==> config.mk <==
export PLATFORM = ihp-sg13g2
export DESIGN_NAME = gen3_multilane_scrambler
export DESIGN_NICKNAME = d
export VERILOG_FILES = /design/src/rtl/gen3_scr_pkg.sv /design/src/rtl/gen3_scr_lane.sv /design/src/rtl/gen3_multilane_scrambler.sv
export SDC_FILE = /design/constraint.sdc
export NUM_CORES = 1
export LEC_CHECK = 0
export BUFFER_PORTS_ARGS = -buffer_cell sg13g2_buf_2
export CAP_MARGIN = 20
export CELL_PAD_IN_SITES_DETAIL_PLACEMENT = 1
export CELL_PAD_IN_SITES_GLOBAL_PLACEMENT = 2
export CORE_MARGIN = 22
export CORE_UTILIZATION = 40
export DETAILED_ROUTE_END_ITERATION = 16
export GPL_TIMING_DRIVEN = 0
export PLACE_DENSITY_LB_ADDON = 0.05
export SYNTH_ARGS = -nofsm -noshare
export SYNTH_HDL_FRONTEND = slang
export SYNTH_SLANG_ARGS = --single-unit
export TNS_END_PERCENT = 100
==> constraint.sdc <==
create_clock -name pclk -period 2.1 [get_ports pclk]
set_clock_uncertainty 0.2 [all_clocks]
set_input_delay 0.21 -clock pclk [delete_from_list [all_inputs] [get_ports pclk]]
set_output_delay 0.21 -clock pclk [all_outputs]
set_load 0.01 [all_outputs]
==> src/rtl/gen3_scr_pkg.sv <==
// Shared constants for the Gen3 128b/130b scrambler: the G(X) tap mask, the per-lane seeds,
// the beat mode encoding and the single-step Galois LFSR function.
package gen3_scr_pkg;

    localparam int unsigned LFSR_W = 23;

    // Taps for X^21, X^16, X^8, X^5, X^2 and 1, fed back from state[22] in Galois form.
    localparam logic [LFSR_W-1:0] SCR_TAPS = 23'h210125;

    typedef enum logic [1:0] {
        SCR_MODE_SCRAMBLE    = 2'b00,
        SCR_MODE_BYPASS_ADV  = 2'b01,
        SCR_MODE_BYPASS_HOLD = 2'b10,
        SCR_MODE_HOLD        = 2'b11
    } scr_mode_e;

    function automatic logic [LFSR_W-1:0] scr_seed(input int unsigned idx);
        logic [2:0] sel;
        sel = 3'(idx % 8);
        case (sel)
            3'd0:    return 23'h1DBFBC;
            3'd1:    return 23'h0607BB;
            3'd2:    return 23'h1EC760;
            3'd3:    return 23'h18C0DB;
            3'd4:    return 23'h010F12;
            3'd5:    return 23'h19CFC9;
            3'd6:    return 23'h0277CE;
            default: return 23'h1BB807;
        endcase
    endfunction

    function automatic logic [LFSR_W-1:0] lfsr_step(input logic [LFSR_W-1:0] s);
        return {s[LFSR_W-2:0], 1'b0} ^ (s[LFSR_W-1] ? SCR_TAPS : '0);
    endfunction

endpackage

==> src/rtl/gen3_scr_lane.sv <==
// One lane's 23-bit scrambler LFSR: exposes the DW-bit key for the current beat and
// advances, holds or reloads its seed under control of the shared beat decode.
module gen3_scr_lane
    import gen3_scr_pkg::*;
#(
    parameter int unsigned       DW   = 8,
    parameter logic [LFSR_W-1:0] SEED = 23'h1DBFBC
) (
    input  logic          pclk,
    input  logic          reset_n,
    input  logic          i_scr_reset,
    input  logic          i_valid,
    input  logic          i_advance,
    input  logic          i_reload,
    output logic [DW-1:0] o_key_c
);

    logic [LFSR_W-1:0] r_lfsr;
    logic [LFSR_W-1:0] w_lfsr_next;

    // Unrolled bit-serial walk: key bit k is the MSB before the k-th step.
    always_comb begin
        w_lfsr_next = r_lfsr;
        o_key_c     = '0;
        for (int k = 0; k < int'(DW); k++) begin
            o_key_c[k]  = w_lfsr_next[LFSR_W-1];
            w_lfsr_next = lfsr_step(w_lfsr_next);
        end
    end

    // Reload beats take the seed even when the same beat also asked to advance.
    always_ff @(posedge pclk or negedge reset_n) begin
        if (!reset_n) begin
            r_lfsr <= SEED;
        end else if (i_scr_reset || (i_valid && i_reload)) begin
            r_lfsr <= SEED;
        end else if (i_valid && i_advance) begin
            r_lfsr <= w_lfsr_next;
        end
    end

endmodule

==> src/rtl/gen3_multilane_scrambler.sv <==
// Multi-lane 128b/130b scrambler between the block framer and the PIPE lanes: per-lane
// LFSRs with shared mode/reload control, one-cycle registered datapath and block alignment check.
module gen3_multilane_scrambler
    import gen3_scr_pkg::*;
#(
    parameter int unsigned LANES      = 4,
    parameter int unsigned DATA_WIDTH = 8
) (
    input  logic                        pclk,
    input  logic                        reset_n,
    input  logic                        scr_reset,
    input  logic                        in_valid,
    input  logic [LANES*DATA_WIDTH-1:0] in_data,
    input  logic                        in_block_start,
    input  logic [1:0]                  in_sync_hdr,
    input  logic [1:0]                  in_mode,
    input  logic                        in_seed_reload,
    output logic                        out_valid,
    output logic [LANES*DATA_WIDTH-1:0] out_data,
    output logic                        out_block_start,
    output logic [1:0]                  out_sync_hdr,
    output logic                        out_align_err
);

    localparam int unsigned BEATS     = 128 / DATA_WIDTH;
    localparam int unsigned CNT_W     = $clog2(BEATS);
    localparam logic [CNT_W-1:0] LAST_BEAT = CNT_W'(BEATS - 1);

    logic [LANES*DATA_WIDTH-1:0] w_key;
    logic [LANES*DATA_WIDTH-1:0] w_data_nxt;
    logic                        w_advance;
    logic                        w_scramble;
    logic [CNT_W-1:0]            r_beat_cnt;

    assign w_scramble = (in_mode == SCR_MODE_SCRAMBLE);
    assign w_advance  = w_scramble || (in_mode == SCR_MODE_BYPASS_ADV);
    // A beat coinciding with scr_reset goes out unscrambled.
    assign w_data_nxt = (w_scramble && !scr_reset) ? (in_data ^ w_key) : in_data;

    for (genvar n = 0; n < int'(LANES); n++) begin : g_lane
        gen3_scr_lane #(
            .DW   (DATA_WIDTH),
            .SEED (scr_seed(n))
        ) u_lane (
            .pclk        (pclk),
            .reset_n     (reset_n),
            .i_scr_reset (scr_reset),
            .i_valid     (in_valid),
            .i_advance   (w_advance),
            .i_reload    (in_seed_reload),
            .o_key_c     (w_key[n*DATA_WIDTH +: DATA_WIDTH])
        );
    end

    // Output registers, beat counter and the mid-block block_start check.
    always_ff @(posedge pclk or negedge reset_n) begin
        if (!reset_n) begin
            out_valid       <= 1'b0;
            out_data        <= '0;
            out_block_start <= 1'b0;
            out_sync_hdr    <= 2'b00;
            out_align_err   <= 1'b0;
            r_beat_cnt      <= '0;
        end else begin
            out_valid       <= in_valid;
            out_block_start <= in_valid && in_block_start;
            out_align_err   <= 1'b0;
            if (in_valid) begin
                out_data <= w_data_nxt;
            end
            if (in_valid && in_block_start) begin
                out_sync_hdr <= in_sync_hdr;
            end
            if (scr_reset) begin
                r_beat_cnt <= '0;
            end else if (in_valid) begin
                if (in_block_start && (r_beat_cnt != '0)) begin
                    out_align_err <= 1'b1;
                    r_beat_cnt    <= CNT_W'(1);
                end else if (r_beat_cnt == LAST_BEAT) begin
                    r_beat_cnt <= '0;
                end else begin
                    r_beat_cnt <= r_beat_cnt + CNT_W'(1);
                end
            end
        end
    end

endmodule

### Word level (Yosys, flattened, before mapping)

Cells that the tools add are included.

| cells by class | value |
|---|---|
| add/subtract/negate cells | 1 |
| multipliers | 0 |
| divide/modulo/power cells | 0 |
| order comparisons | 0 |
| equality and inequality tests | 2 |
| shift-type cells | 0 |
| multiplexer cells | 48 |
| bitwise logic cells | 33 |
| reductions and logical operators | 12 |

Operators with widths:

| cell | number |
|---|---|
| 23-bit XOR | 32 |
| 22-bit two-way mux | 32 |
| 23-bit two-way mux | 8 |
| 32-bit two-way mux | 1 |
| 32-bit XOR | 1 |
| 4-bit two-way mux | 4 |
| 1-bit logical AND | 5 |
| 4-bit by 1-bit adder with 4-bit output, second input constant | 1 |
| 4-bit equality test, second input constant | 1 |
| 2-bit nonzero test | 2 |
| 4-bit nonzero test | 1 |
| 1-bit two-way mux | 3 |
| 2-bit by 1-bit equality test with 1-bit output, second input constant | 1 |
| 2-bit zero test | 1 |
| 1-bit logical OR | 2 |
| 1-bit zero test | 1 |

| storage, ports and cells | value |
|---|---|
| register bits after elaboration | 133 |
| bits in latches | 0 |
| memory bits (writable) | 0 |
| bits in read-only memories | 0 |
| input port bits | 42 |
| output and inout port bits | 37 |
| logic and storage cells | 106 |
| memories kept | 0 |

### Logic depth before layout (Yosys ltp)

Gate-level depths: netlist of run 1.

| depth | value |
|---|---|
| depth after elaboration | 18 |
| mapped depth | 7 |
| depth with buffers taken out | 5 |

### Cells and area by module

A second synthesis of run 1 with hierarchy kept.

| unflattened totals | value |
|---|---|
| cell total of the unflattened synthesis | 762 |
| area total of the unflattened synthesis | 13039.9 um^2 |

By module, submodules not included:

| module | times used | cells each | area each (um^2) | sequential area each (um^2) |
|---|---|---|---|---|
| gen3_multilane_scrambler | 1 | 274 | 4396.3 | 2008.5 |
| gen3_scr_lane at g_lane[1].u_lane | 1 | 128 | 2235.3 | 1126.7 |
| gen3_scr_lane at g_lane[0].u_lane | 1 | 122 | 2175.4 | 1126.7 |
| gen3_scr_lane at g_lane[3].u_lane | 1 | 119 | 2119.2 | 1126.7 |
| gen3_scr_lane at g_lane[2].u_lane | 1 | 119 | 2113.7 | 1126.7 |

### Least setup slack after synthesis of run 1

OpenSTA, ideal clock, no wires.

| path | value |
|---|---|
| kind | register to register |
| start point | register g_lane[2].u_lane.r_lfsr[22] |
| end point | register out_data[22] |
| setup time | 0.125 ns |
| data arrival time | 1.296 ns |
| required time | 1.775 ns |
| setup slack | 0.479 ns |
| stages on the path, launching flop included | 7 |
| path buffers | 1 |
| period minus slack after synthesis | 1.621 ns |
| path through | dfrbpq_1 buf_16 xnor2_1 xnor2_1 xor2_1 a21o_1 nand3_1 |

| on the way | value |
|---|---|
| longest elaborated chain between the ends | 11 |

Ends and longest elaborated chain:

| element | RTL line | RTL |
|---|---|---|
| start: declaration | gen3_scr_lane.sv:18 | `logic [LFSR_W-1:0] r_lfsr;` |
| start signal: assignment | gen3_scr_lane.sv:38 | `r_lfsr <= w_lfsr_next;` |
| 22-bit two-way mux | gen3_scr_pkg.sv:33 | `return {s[LFSR_W-2:0], 1'b0} ^ (s[LFSR_W-1] ? SCR_TAPS : '0);` |
| 23-bit XOR (2 in series) | gen3_scr_pkg.sv:33 |  |
| 22-bit two-way mux | gen3_scr_pkg.sv:33 |  |
| 23-bit XOR (2 in series) | gen3_scr_pkg.sv:33 |  |
| 22-bit two-way mux | gen3_scr_pkg.sv:33 |  |
| 23-bit XOR (2 in series) | gen3_scr_pkg.sv:33 |  |
| 32-bit XOR | gen3_multilane_scrambler.sv:38 | `assign w_data_nxt = (w_scramble && !scr_reset) ? (in_data ^ w_key) : in_data;` |
| 32-bit two-way mux | gen3_multilane_scrambler.sv:38 |  |
| end signal: assignment | gen3_multilane_scrambler.sv:69 | `out_data <= w_data_nxt;` |
| end: declaration | gen3_multilane_scrambler.sv:19 | `output logic [LANES*DATA_WIDTH-1:0] out_data,` |

No other way between the ends.
A chain may end at the register's enable or synchronous reset.

### Worst setup path after layout of run 1

| path | value |
|---|---|
| start point | register g_lane[3].u_lane.r_lfsr[19] |
| end point | register out_data[31] |

| on the way | value |
|---|---|
| longest elaborated chain between the ends | 11 |

Ends and longest elaborated chain:

| element | RTL line |
|---|---|
| start: declaration | gen3_scr_lane.sv:18 |
| start signal: assignment | gen3_scr_lane.sv:38 |
| 23-bit XOR (3 in series) | gen3_scr_pkg.sv:33 |
| 22-bit two-way mux | gen3_scr_pkg.sv:33 |
| 23-bit XOR (2 in series) | gen3_scr_pkg.sv:33 |
| 22-bit two-way mux | gen3_scr_pkg.sv:33 |
| 23-bit XOR (2 in series) | gen3_scr_pkg.sv:33 |
| 32-bit XOR | gen3_multilane_scrambler.sv:38 |
| 32-bit two-way mux | gen3_multilane_scrambler.sv:38 |

No other way between the ends.

==> results of run 1 <==
==> Yosys cell counts, drive strengths merged, types with 6 or more instances <==
| cell | n |
|---|---|
| o21ai | 91 |
| dfrbpq | 133 |
| buf | 44 |
| a21o | 8 |
| nand3 | 8 |
| inv | 16 |
| nand2b | 6 |
| nand4 | 6 |
| a21oi | 31 |
| xnor2 | 106 |
| nor2 | 38 |
| nand2 | 121 |
| xor2 | 56 |
==> layout by cell type (no fill, tap or decap), drive strengths merged <==
cell type    instances
o21ai               91
and2                 2
inv                 21
nand4                6
or2                  1
xnor2              106
a221oi               2
a21o                 8
dlygate4sd3         42
or3                  1
nor2                38
buf                230
nand2              121
nor4                 3
or4                  3
nor3                 1
nand2b               6
a21oi               31
a22oi                5
dfrbpq             133
nand3b               5
xor2                56
mux2                 2
nand3                8
==> report_power, final <==
group	total (uW)	internal (uW)	switching (uW)
Sequential	3630	3580	54.9
Clock	3220	2260	956
Combinational	690	310	380
Total	7540	6150	1390
==> timing repair <==
item | 4_1_cts | 5_1_grt
pin swaps | 1 | 1
setup endpoints to repair | 5 | 15
endpoints found under the hold margin | 45 | 0
resized for setup | 0 | 2
hold buffers | 42 | 0
setup buffers | 2 | 1
==> metrics by stage <==
stage / worst slack [ps] / util / setup TNS [ps] / power (uW)
2_1_floorplan: 479 / - / 0 / 4020
6_report: 166 / 0.514 / 0 / 7540
3_3_place_gp: -299 / 0.426 / -33710 / 4260
5_1_grt: 6.65 / 0.514 / 0 / 7790
4_1_cts: 26.9 / 0.513 / 0 / 7570
3_5_place_dp: -88.3 / 0.439 / -359 / 4290
==> cell families (layout without fill, tap and decap cells) <==
kind of cell	count (synthesis)	count (layout)	share of synthesized area
and+or+nand+nor	195	195	0.126
muxes	2	2	0.00298
DFF	133	133	0.534
xor gates and xnor gates	162	162	0.193
AOI/OAI and AO/OA	137	137	0.106
buffers and inverters	60	293	0.0381
==> area by class of cell <==
type,count,area (sq um)
clock buffers,49,1500
multi-input cells,496,5210
fillers,1973,14700
flip-flops and latches,133,6520
repair buffers,179,1830
clock inverters,5,27.2
inverters,16,87.1
plain buffers,44,377
==> flip-flops by register name (all words and copies together) (netlist names) <==
signal / cells
g_lane.u_lane.r_lfsr: 92
out_data: 32
r_beat_cnt: 4
out_sync_hdr: 2
out_align_err: 1
out_block_start: 1
out_valid: 1
==> routing by layer <==
metal | routed length, um | vias to the layer above
Metal3 | 12100 | 51
Metal4 | 274 | 0
Metal1 | - | 2831
Metal2 | 17100 | 2643
Metal5 | 0 | -
==> final timing paths <==
path | slack [ps] | endpoint | start
min reg2reg | 90 | g_lane[1].u_lane.r_lfsr[0] | g_lane[1].u_lane.r_lfsr[0]
min | 40 | out_data[30] | reset_n
min in group pclk | 40 | out_data[14] | in_mode[0]
max | 170 | out_data[31] | g_lane[3].u_lane.r_lfsr[19]
max reg2reg | 170 | out_data[31] | g_lane[3].u_lane.r_lfsr[19]
max in group asynchronous | 1020 | g_lane[2].u_lane.r_lfsr[6] | reset_n
==> results.py, run 1 <==
metrics = {
    "outcome": {
        "status": "finished, violations left",
        "violations": "max-fanout violations",
    },
    "synth": {
        "synth_top_area_frac": 0.534,
        "synth_area_sq_um": 12200,
        "ys_types": 26,
        "postSynthCellCount": 689,
        "synth_area_leaders": "dfrbpq_1 (53%), xnor2_1 (13%), nand2_1 (7.2%), o21ai_1 (6.8%), xor2_1 (6.7%)",
        "synth_seq_area_share": 0.534,
        "ys_ff_latch": 133,
        "synth-main-ff-cell": "dfrbpq_1",
        "syn_nets": 731,
        "yosysWarnings": 1,
        "synth_top_area_cell": "dfrbpq_1",
        "synth_area_per_cell_sq_um": 17.7,
    },
    "routing": {
        "dr.first_iter.drc_count": 181,
        "drc": 0,
        "vias": 5525,
        "detail_route.wl_per_cell_um": 32.0,
        "drtAntennaViolNets": 0,
        "via_per_inst": 5.99,
        "dr.pass1.iters": 4,
        "wirelength_um": 29500,
    },
    "global_route": {
        "antenna_found_initial": 0,
        "grt_overflow": 0,
        "grt_pass1_wl_um": 45700,
        "grt_use_metal2": 0.226,
        "grt_usage": 0.0853,
        "grt-busiest-layer": "Metal2",
        "first_global_vias": 6076,
        "grt.metal3_usage": 0.126,
        "grt_use_metal4": 0.000557,
        "grt_max_degree": 17,
    },
    "place": {
        "dp_hpwl_um": 22300,
        "postPlaceCellArea_sq_um": 13300,
        "io_buffers": 77,
        "dp.cells": 823,
        "routabilityCongestion": 0.511,
    },
    "power_and_ir_drop": {
        "power.density_nw_per_um2": 485,
        "leakage_uw": 0.950,
        "ir_worst_vdd_mv": 5.11,
    },
    "final_layout": {
        "antennaDiodeCount": 0,
        "nNetsFinal": 961,
        "final_cell_area_sq_um": 15600,
        "area_delta_synth_final_pct": 27.6,
        "finalNonFillerCells": 922,
        "drive_gt1_frac": 0.148,
    },
    "die": {
        "rows": 46,
        "die_w_um": 219,
        "core_sq_um": 30300,
        "start_util": 0.403,
        "die_h_um": 219,
        "nWellTaps": 0,
        "design.die.area_sq_um": 47800,
        "io_pins": 79,
    },
    "setup_path": {
        "slowest_stage": "xor2_1",
        "worstPathArrival_ps": 1980,
        "worst-path-buf-inv": 0,
        "crit_cells": 5,
        "critPathMaxFanout": 7,
        "startpoint_type": "flop",
        "cpMostUsedCell": "xnor2_1",
        "cpPeakStageDelay_ps": 460,
        "crit_type": "flop to flop",
        "required_ps": 2140,
        "crit_chain": "xnor2_1, xnor2_1, xor2_1, a21o_1, nand3_1",
        "r2r_cells": 5,
        "end_kind": "flop",
        "critPathTopFamily": "XOR/XNOR gates",
    },
    "clocking": {
        "clockBufferDepth": 3,
        "numCtsBuffers": 49,
        "clock_sinks": 133,
        "cts_tree": "built",
        "clk_latency_ps": 370,
        "htree_levels": 5,
        "cts-root-buf": "buf_8",
        "path_clk_slew_ps": 20,
    },
    "timing": {
        "drv_slew": 0,
        "drv_fanout": 1,
        "rsz0062_at_grt": "no",
        "whs_ps": 40.1,
        "min_period_ps": 1930,
        "tightest_slew_ps": 589,
        "fmax_mhz": 517,
        "hold_violations": 0,
        "finalSetupViolCount": 0,
        "slew_headroom": 0.765,
        "finalCritPeriodShare": 0.921,
    },
    "run": {
        "cap_violations": 0,
    },
    "min_path": {
        "hold_class": "primary input to async pin",
    },
}
No activity file was read; power rests on OpenSTA's default activity.
==> inputs of run 2 (changes only) <==
Settings changed: CTS_BUF_LIST set to sg13g2_buf_4.
==> results.py, run 2 (synthesis gave the netlist of run 1 again) <==
metrics = {
    "routing": {
        "via_per_inst": 5.98,
        "detail_route.wl_per_cell_um": 32.3,
        "wirelength_um": 29800,
        "drc": 0,
        "drtAntennaViolNets": 0,
        "dr.pass1.iters": 4,
        "dr.first_iter.drc_count": 157,
        "vias": 5519,
    },
    "die": {
        "start_util": 0.403,
        "io_pins": 79,
        "die_w_um": 219,
        "design.die.area_sq_um": 47800,
        "die_h_um": 219,
        "core_sq_um": 30300,
        "rows": 46,
        "nWellTaps": 0,
    },
    "setup_path": {
        "cpPeakStageDelay_ps": 330,
        "crit_type": "flop to flop",
        "end_kind": "flop",
        "crit_chain": "buf_4, buf_1, xnor2_1, xnor2_1, xnor2_1, buf_2, nand4_1, nand3_1",
        "cpMostUsedCell": "xnor2_1",
        "timing.rr.start": "g_lane[3].u_lane.r_lfsr[22]",
        "startpoint_type": "flop",
        "rr_endpoint": "out_data[30]",
        "r2r_cells": 8,
        "worstPathArrival_ps": 2000,
        "critPathMaxFanout": 8,
        "slowest_stage": "xnor2_1",
        "required_ps": 2170,
        "rrSetupSlack_ps": 170,
    },
    "run": {
        "cap_violations": 0,
    },
    "place": {
        "routabilityCongestion": 0.511,
        "dp_hpwl_um": 22300,
        "io_buffers": 77,
    },
    "final_layout": {
        "antennaDiodeCount": 0,
        "largest_reg_flops": 92,
        "fin_util": 0.488,
        "drive_gt1_frac": 0.146,
        "layout_common_cells": "dfrbpq_1 (133), nand2_1 (121), xnor2_1 (106)",
        "multiInputGateArea_sq_um": 5210,
        "register_area_sq_um": 6520,
        "area_delta_synth_final_pct": 21.2,
        "largest_register": "g_lane.u_lane.r_lfsr",
        "final_common_cell": "dfrbpq_1",
        "top_regs": "g_lane.u_lane.r_lfsr x92, out_data x32, r_beat_cnt x4",
        "nNetsFinal": 962,
        "n_fill_cell": 2027,
    },
    "global_route": {
        "grt_max_degree": 17,
        "grt_pass1_wl_um": 45800,
        "grt_usage": 0.0852,
        "grt_overflow": 0,
        "antenna_found_initial": 0,
        "first_global_vias": 6058,
    },
    "power_and_ir_drop": {
        "ir_worst_vdd_mv": 4.50,
        "power.density_nw_per_um2": 397,
        "p_int_uw": 4730,
        "switching_share": 0.194,
        "power_frac_comb": 0.118,
        "p_seq_frac": 0.616,
        "pwr-share-clk": 0.266,
        "switchingPower_uw": 1140,
        "leakage_uw": 0.972,
    },
    "clocking": {
        "htree_levels": 5,
        "clock_sinks": 133,
        "path_clk_slew_ps": 40,
        "cts-root-buf": "buf_4",
        "numCtsBuffers": 49,
        "clockBufferDepth": 3,
        "cts_tree": "built",
        "clk_latency_ps": 400,
    },
    "min_path": {
        "hold_class": "primary input to async pin",
    },
    "timing": {
        "finalCritPeriodShare": 0.919,
        "min_period_ps": 1930,
        "fmax_mhz": 518,
        "drv_slew": 0,
        "slew_headroom": 0.770,
        "setup-tns-final_ps": 0,
        "hold_violations": 0,
        "rsz0062_at_grt": "no",
        "finalSetupViolCount": 0,
        "drv_fanout": 1,
        "tightest_slew_ps": 576,
    },
    "outcome": {
        "status": "finished, violations left",
        "violations": "max-fanout violations",
    },
}
run 2: critical path: cells and delay by family (launching register included):
kind / cells / cell delay [ps]
XOR/XNOR: 3 / 770
flip-flops: 1 / 180
AND/OR/NAND/NOR: 2 / 210
buffers and inverters: 3 / 450
run 2: area by class of cell:
cell class | count | share of cell area
clock inverters | 5 | 0.00184
inverters | 16 | 0.00589
clock buffers | 49 | 0.0481
multi-input cells | 496 | 0.353
repair buffers | 180 | 0.125
flip-flops and latches | 133 | 0.441
plain buffers | 44 | 0.0255
run 2: metrics by stage:
stage,total power (uW),hold WS [ps],area [sq um],cells,setup WS [ps]
after floorplan,4020,42.2,12200,689,479
after global placement,4260,80.8,12900,766,-299
after detailed placement,4290,86.2,13300,823,-88.3
after CTS,5900,22.6,14800,922,22.3
after global routing,6100,7.41,14800,923,3.56
final,5880,26.5,14800,923,171
run 2: power by group through the flow:
| stage | clock, uW | combinational, uW | sequential [uW] |
|---|---|---|---|
| after floorplan | 0 | 358 | 3660 |
| after global placement | 0 | 592 | 3660 |
| after detailed placement | 0 | 638 | 3660 |
| after CTS | 1580 | 701 | 3620 |
| after global routing | 1710 | 765 | 3630 |
| final | 1560 | 692 | 3620 |
run 2: per-layer routing:
metal	wire [um]	share of wire	vias to the layer above	global-route usage
Metal5	0	0	-	0
Metal4	481	0.016	0	0.000929
Metal2	17200	0.58	2620	0.227
Metal3	12100	0.41	72	0.125
Metal1	-	-	2827	-
run 2: how the worst max path moves through the flow:
stage	from	endpoint	depth (start not counted)
after global routing	g_lane[3].u_lane.r_lfsr[22]	g_lane[3].u_lane.r_lfsr[9]	8
after global placement	reset_n	out_data[0]	1
final	g_lane[3].u_lane.r_lfsr[22]	out_data[30]	8
after floorplan	g_lane[2].u_lane.r_lfsr[22]	out_data[22]	6
after detailed placement	g_lane[3].u_lane.r_lfsr[22]	out_data[30]	7
after CTS	g_lane[2].u_lane.r_lfsr[22]	g_lane[2].u_lane.r_lfsr[9]	6
run 2: timing repair:
action / 4_1_cts / 5_1_grt
cloned: 0 / 0
hold endpoints to repair: 46 / 0
endpoints found under the setup margin: 5 / 11
pin swaps: 1 / 1
resized for setup: 0 / 1
setup buffers: 2 / 1
hold buffers: 43 / 0
==> inputs of run 3 (changes only) <==
Settings changed: SETUP_SLACK_MARGIN set to 0.4.
==> results.py, run 3 (synthesis gave the netlist of run 1 again) <==
metrics = {
    "power_and_ir_drop": {
        "power.density_nw_per_um2": 393,
        "switching_share": 0.194,
        "p_seq_frac": 0.612,
        "pwr-share-clk": 0.264,
        "ir_worst_vdd_mv": 4.50,
        "totalPowerFinal_uw": 5910,
        "power_frac_comb": 0.124,
        "p_int_uw": 4760,
        "leakage_uw": 0.956,
        "switchingPower_uw": 1150,
    },
    "die": {
        "nWellTaps": 0,
        "io_pins": 79,
        "design.die.area_sq_um": 47800,
        "core_sq_um": 30300,
        "die_h_um": 219,
        "rows": 46,
        "die_w_um": 219,
        "start_util": 0.403,
    },
    "clocking": {
        "cts_tree": "built",
        "cts-root-buf": "buf_4",
        "path_clk_slew_ps": 40,
        "clk_latency_ps": 400,
        "clock_sinks": 133,
        "numCtsBuffers": 49,
        "clockBufferDepth": 3,
        "htree_levels": 5,
    },
    "place": {
        "postPlaceCellArea_sq_um": 13300,
        "dp.cells": 823,
        "dp_hpwl_um": 22300,
        "io_buffers": 77,
        "routabilityCongestion": 0.511,
    },
    "setup_path": {
        "end_kind": "flop",
        "crit_type": "flop to flop",
        "worstPathArrival_ps": 1680,
        "rrSetupSlack_ps": 500,
        "required_ps": 2170,
        "critPathMaxFanout": 7,
        "startpoint_type": "flop",
    },
    "final_layout": {
        "nNetsFinal": 991,
        "antennaDiodeCount": 0,
        "final_cell_area_sq_um": 15000,
        "largest_register": "g_lane.u_lane.r_lfsr",
        "drive_gt1_frac": 0.155,
        "largest_reg_flops": 92,
        "n_fill_cell": 2028,
        "area_delta_synth_final_pct": 23.2,
        "layout_common_cells": "dfrbpq_1 (133), nand2_1 (121), buf_1 (111)",
        "top_regs": "g_lane.u_lane.r_lfsr x92, out_data x32, r_beat_cnt x4",
        "finalNonFillerCells": 952,
        "fin_util": 0.496,
        "final_common_cell": "dfrbpq_1",
    },
    "routing": {
        "metal2_length_um": 17500,
        "wirelength_um": 30200,
        "drc": 0,
        "drtAntennaViolNets": 0,
        "wl_metal4_um": 365,
        "dr.first_iter.drc_count": 158,
        "vias": 5636,
        "detail_route.wl_per_cell_um": 31.7,
        "highest_layer": "Metal4",
        "via_per_inst": 5.92,
        "wl_metal3_um": 12300,
        "dr.pass1.iters": 4,
    },
    "timing": {
        "tightest_slew_ps": 589,
        "fmax_mhz": 624,
        "hold_violations": 0,
        "whs_ps": 23.4,
        "min_period_ps": 1600,
        "slew_headroom": 0.765,
        "drv_slew": 0,
        "rsz0062_at_grt": "no",
        "drv_fanout": 1,
        "finalCritPeriodShare": 0.763,
        "finalSetupViolCount": 0,
    },
    "global_route": {
        "grt_usage": 0.0862,
        "grt_max_degree": 17,
        "first_global_vias": 6148,
        "grt_pass1_wl_um": 46400,
        "antenna_found_initial": 0,
        "grt_overflow": 0,
    },
    "outcome": {
        "status": "finished, violations left",
        "violations": "max-fanout violations",
    },
    "run": {
        "cap_violations": 0,
    },
    "min_path": {
        "hold_class": "primary input to flop",
    },
}
-- run 3: cell count changes in the layout (fill, tap and decap cells not counted), sizes merged --
| cell | delta |
|---|---|
| buf | +29 |
-- run 3: what timing repair did --
action                                  4_1_cts  5_1_grt
gates resized for setup                       0        3
hold endpoints to repair                     46        0
hold buffers                                 43        0
gates cloned                                  0        0
setup buffers                                23        9
pin swaps                                    13        5
endpoints found under the setup margin       44       33
-- run 3: final timing paths --
| kind | endpoint | depth (start not counted) | startpoint |
|---|---|---|---|
| min reg2reg | g_lane[1].u_lane.r_lfsr[0] | 2 | g_lane[1].u_lane.r_lfsr[0] |
| max in group asynchronous | g_lane[2].u_lane.r_lfsr[6] | 4 | reset_n |
| max reg2reg | out_data[14] | 7 | g_lane[1].u_lane.r_lfsr[22] |
| max | out_data[14] | 7 | g_lane[1].u_lane.r_lfsr[22] |
| min in group asynchronous | out_data[31] | 2 | reset_n |
| min | out_data[14] | 5 | in_mode[1] |
-- run 3: final cells by class --
class	count	area [sq um]	share of cell area
sequential	133	6520	0.434
multi-input combinational	496	5210	0.347
timing repair buffer	209	2100	0.139
clock buffer	49	711	0.0473
buffer	44	377	0.0251
inverter	16	87.1	0.00579
clock inverter	5	27.2	0.00181
-- run 3: worst max-delay path, cell delays in order, from the launching register on --
cell and delay, ps:
dfrbpq_1 180, buf_4 120, xnor2_1 220, xnor2_1 280
xnor2_1 170, buf_8 120, nand4_1 120, nand3_1 70
-- run 3: power by group through the flow --
stage	Clock, uW	Sequential, uW	Combinational [uW]
after detailed placement	0	3660	638
after CTS	1580	3620	733
after floorplan	0	3660	358
after global routing	1710	3630	809
final	1560	3620	735
after global placement	0	3660	592
-- run 3: layer usage --
| layer | track usage | up-vias |
|---|---|---|
| Metal1 | - | 2888 |
| Metal2 | 0.229 | 2702 |
| Metal3 | 0.126 | 46 |
| Metal4 | 0.000929 | 0 |
| Metal5 | 0 | - |
-- run 3: through the flow --
step,setup TNS (ps),setup WS (ps)
after detailed placement,-359,-88.3
after global placement,-33710,-299
after floorplan,0,479
after global routing,0,401
after CTS,0,429
final,0,497
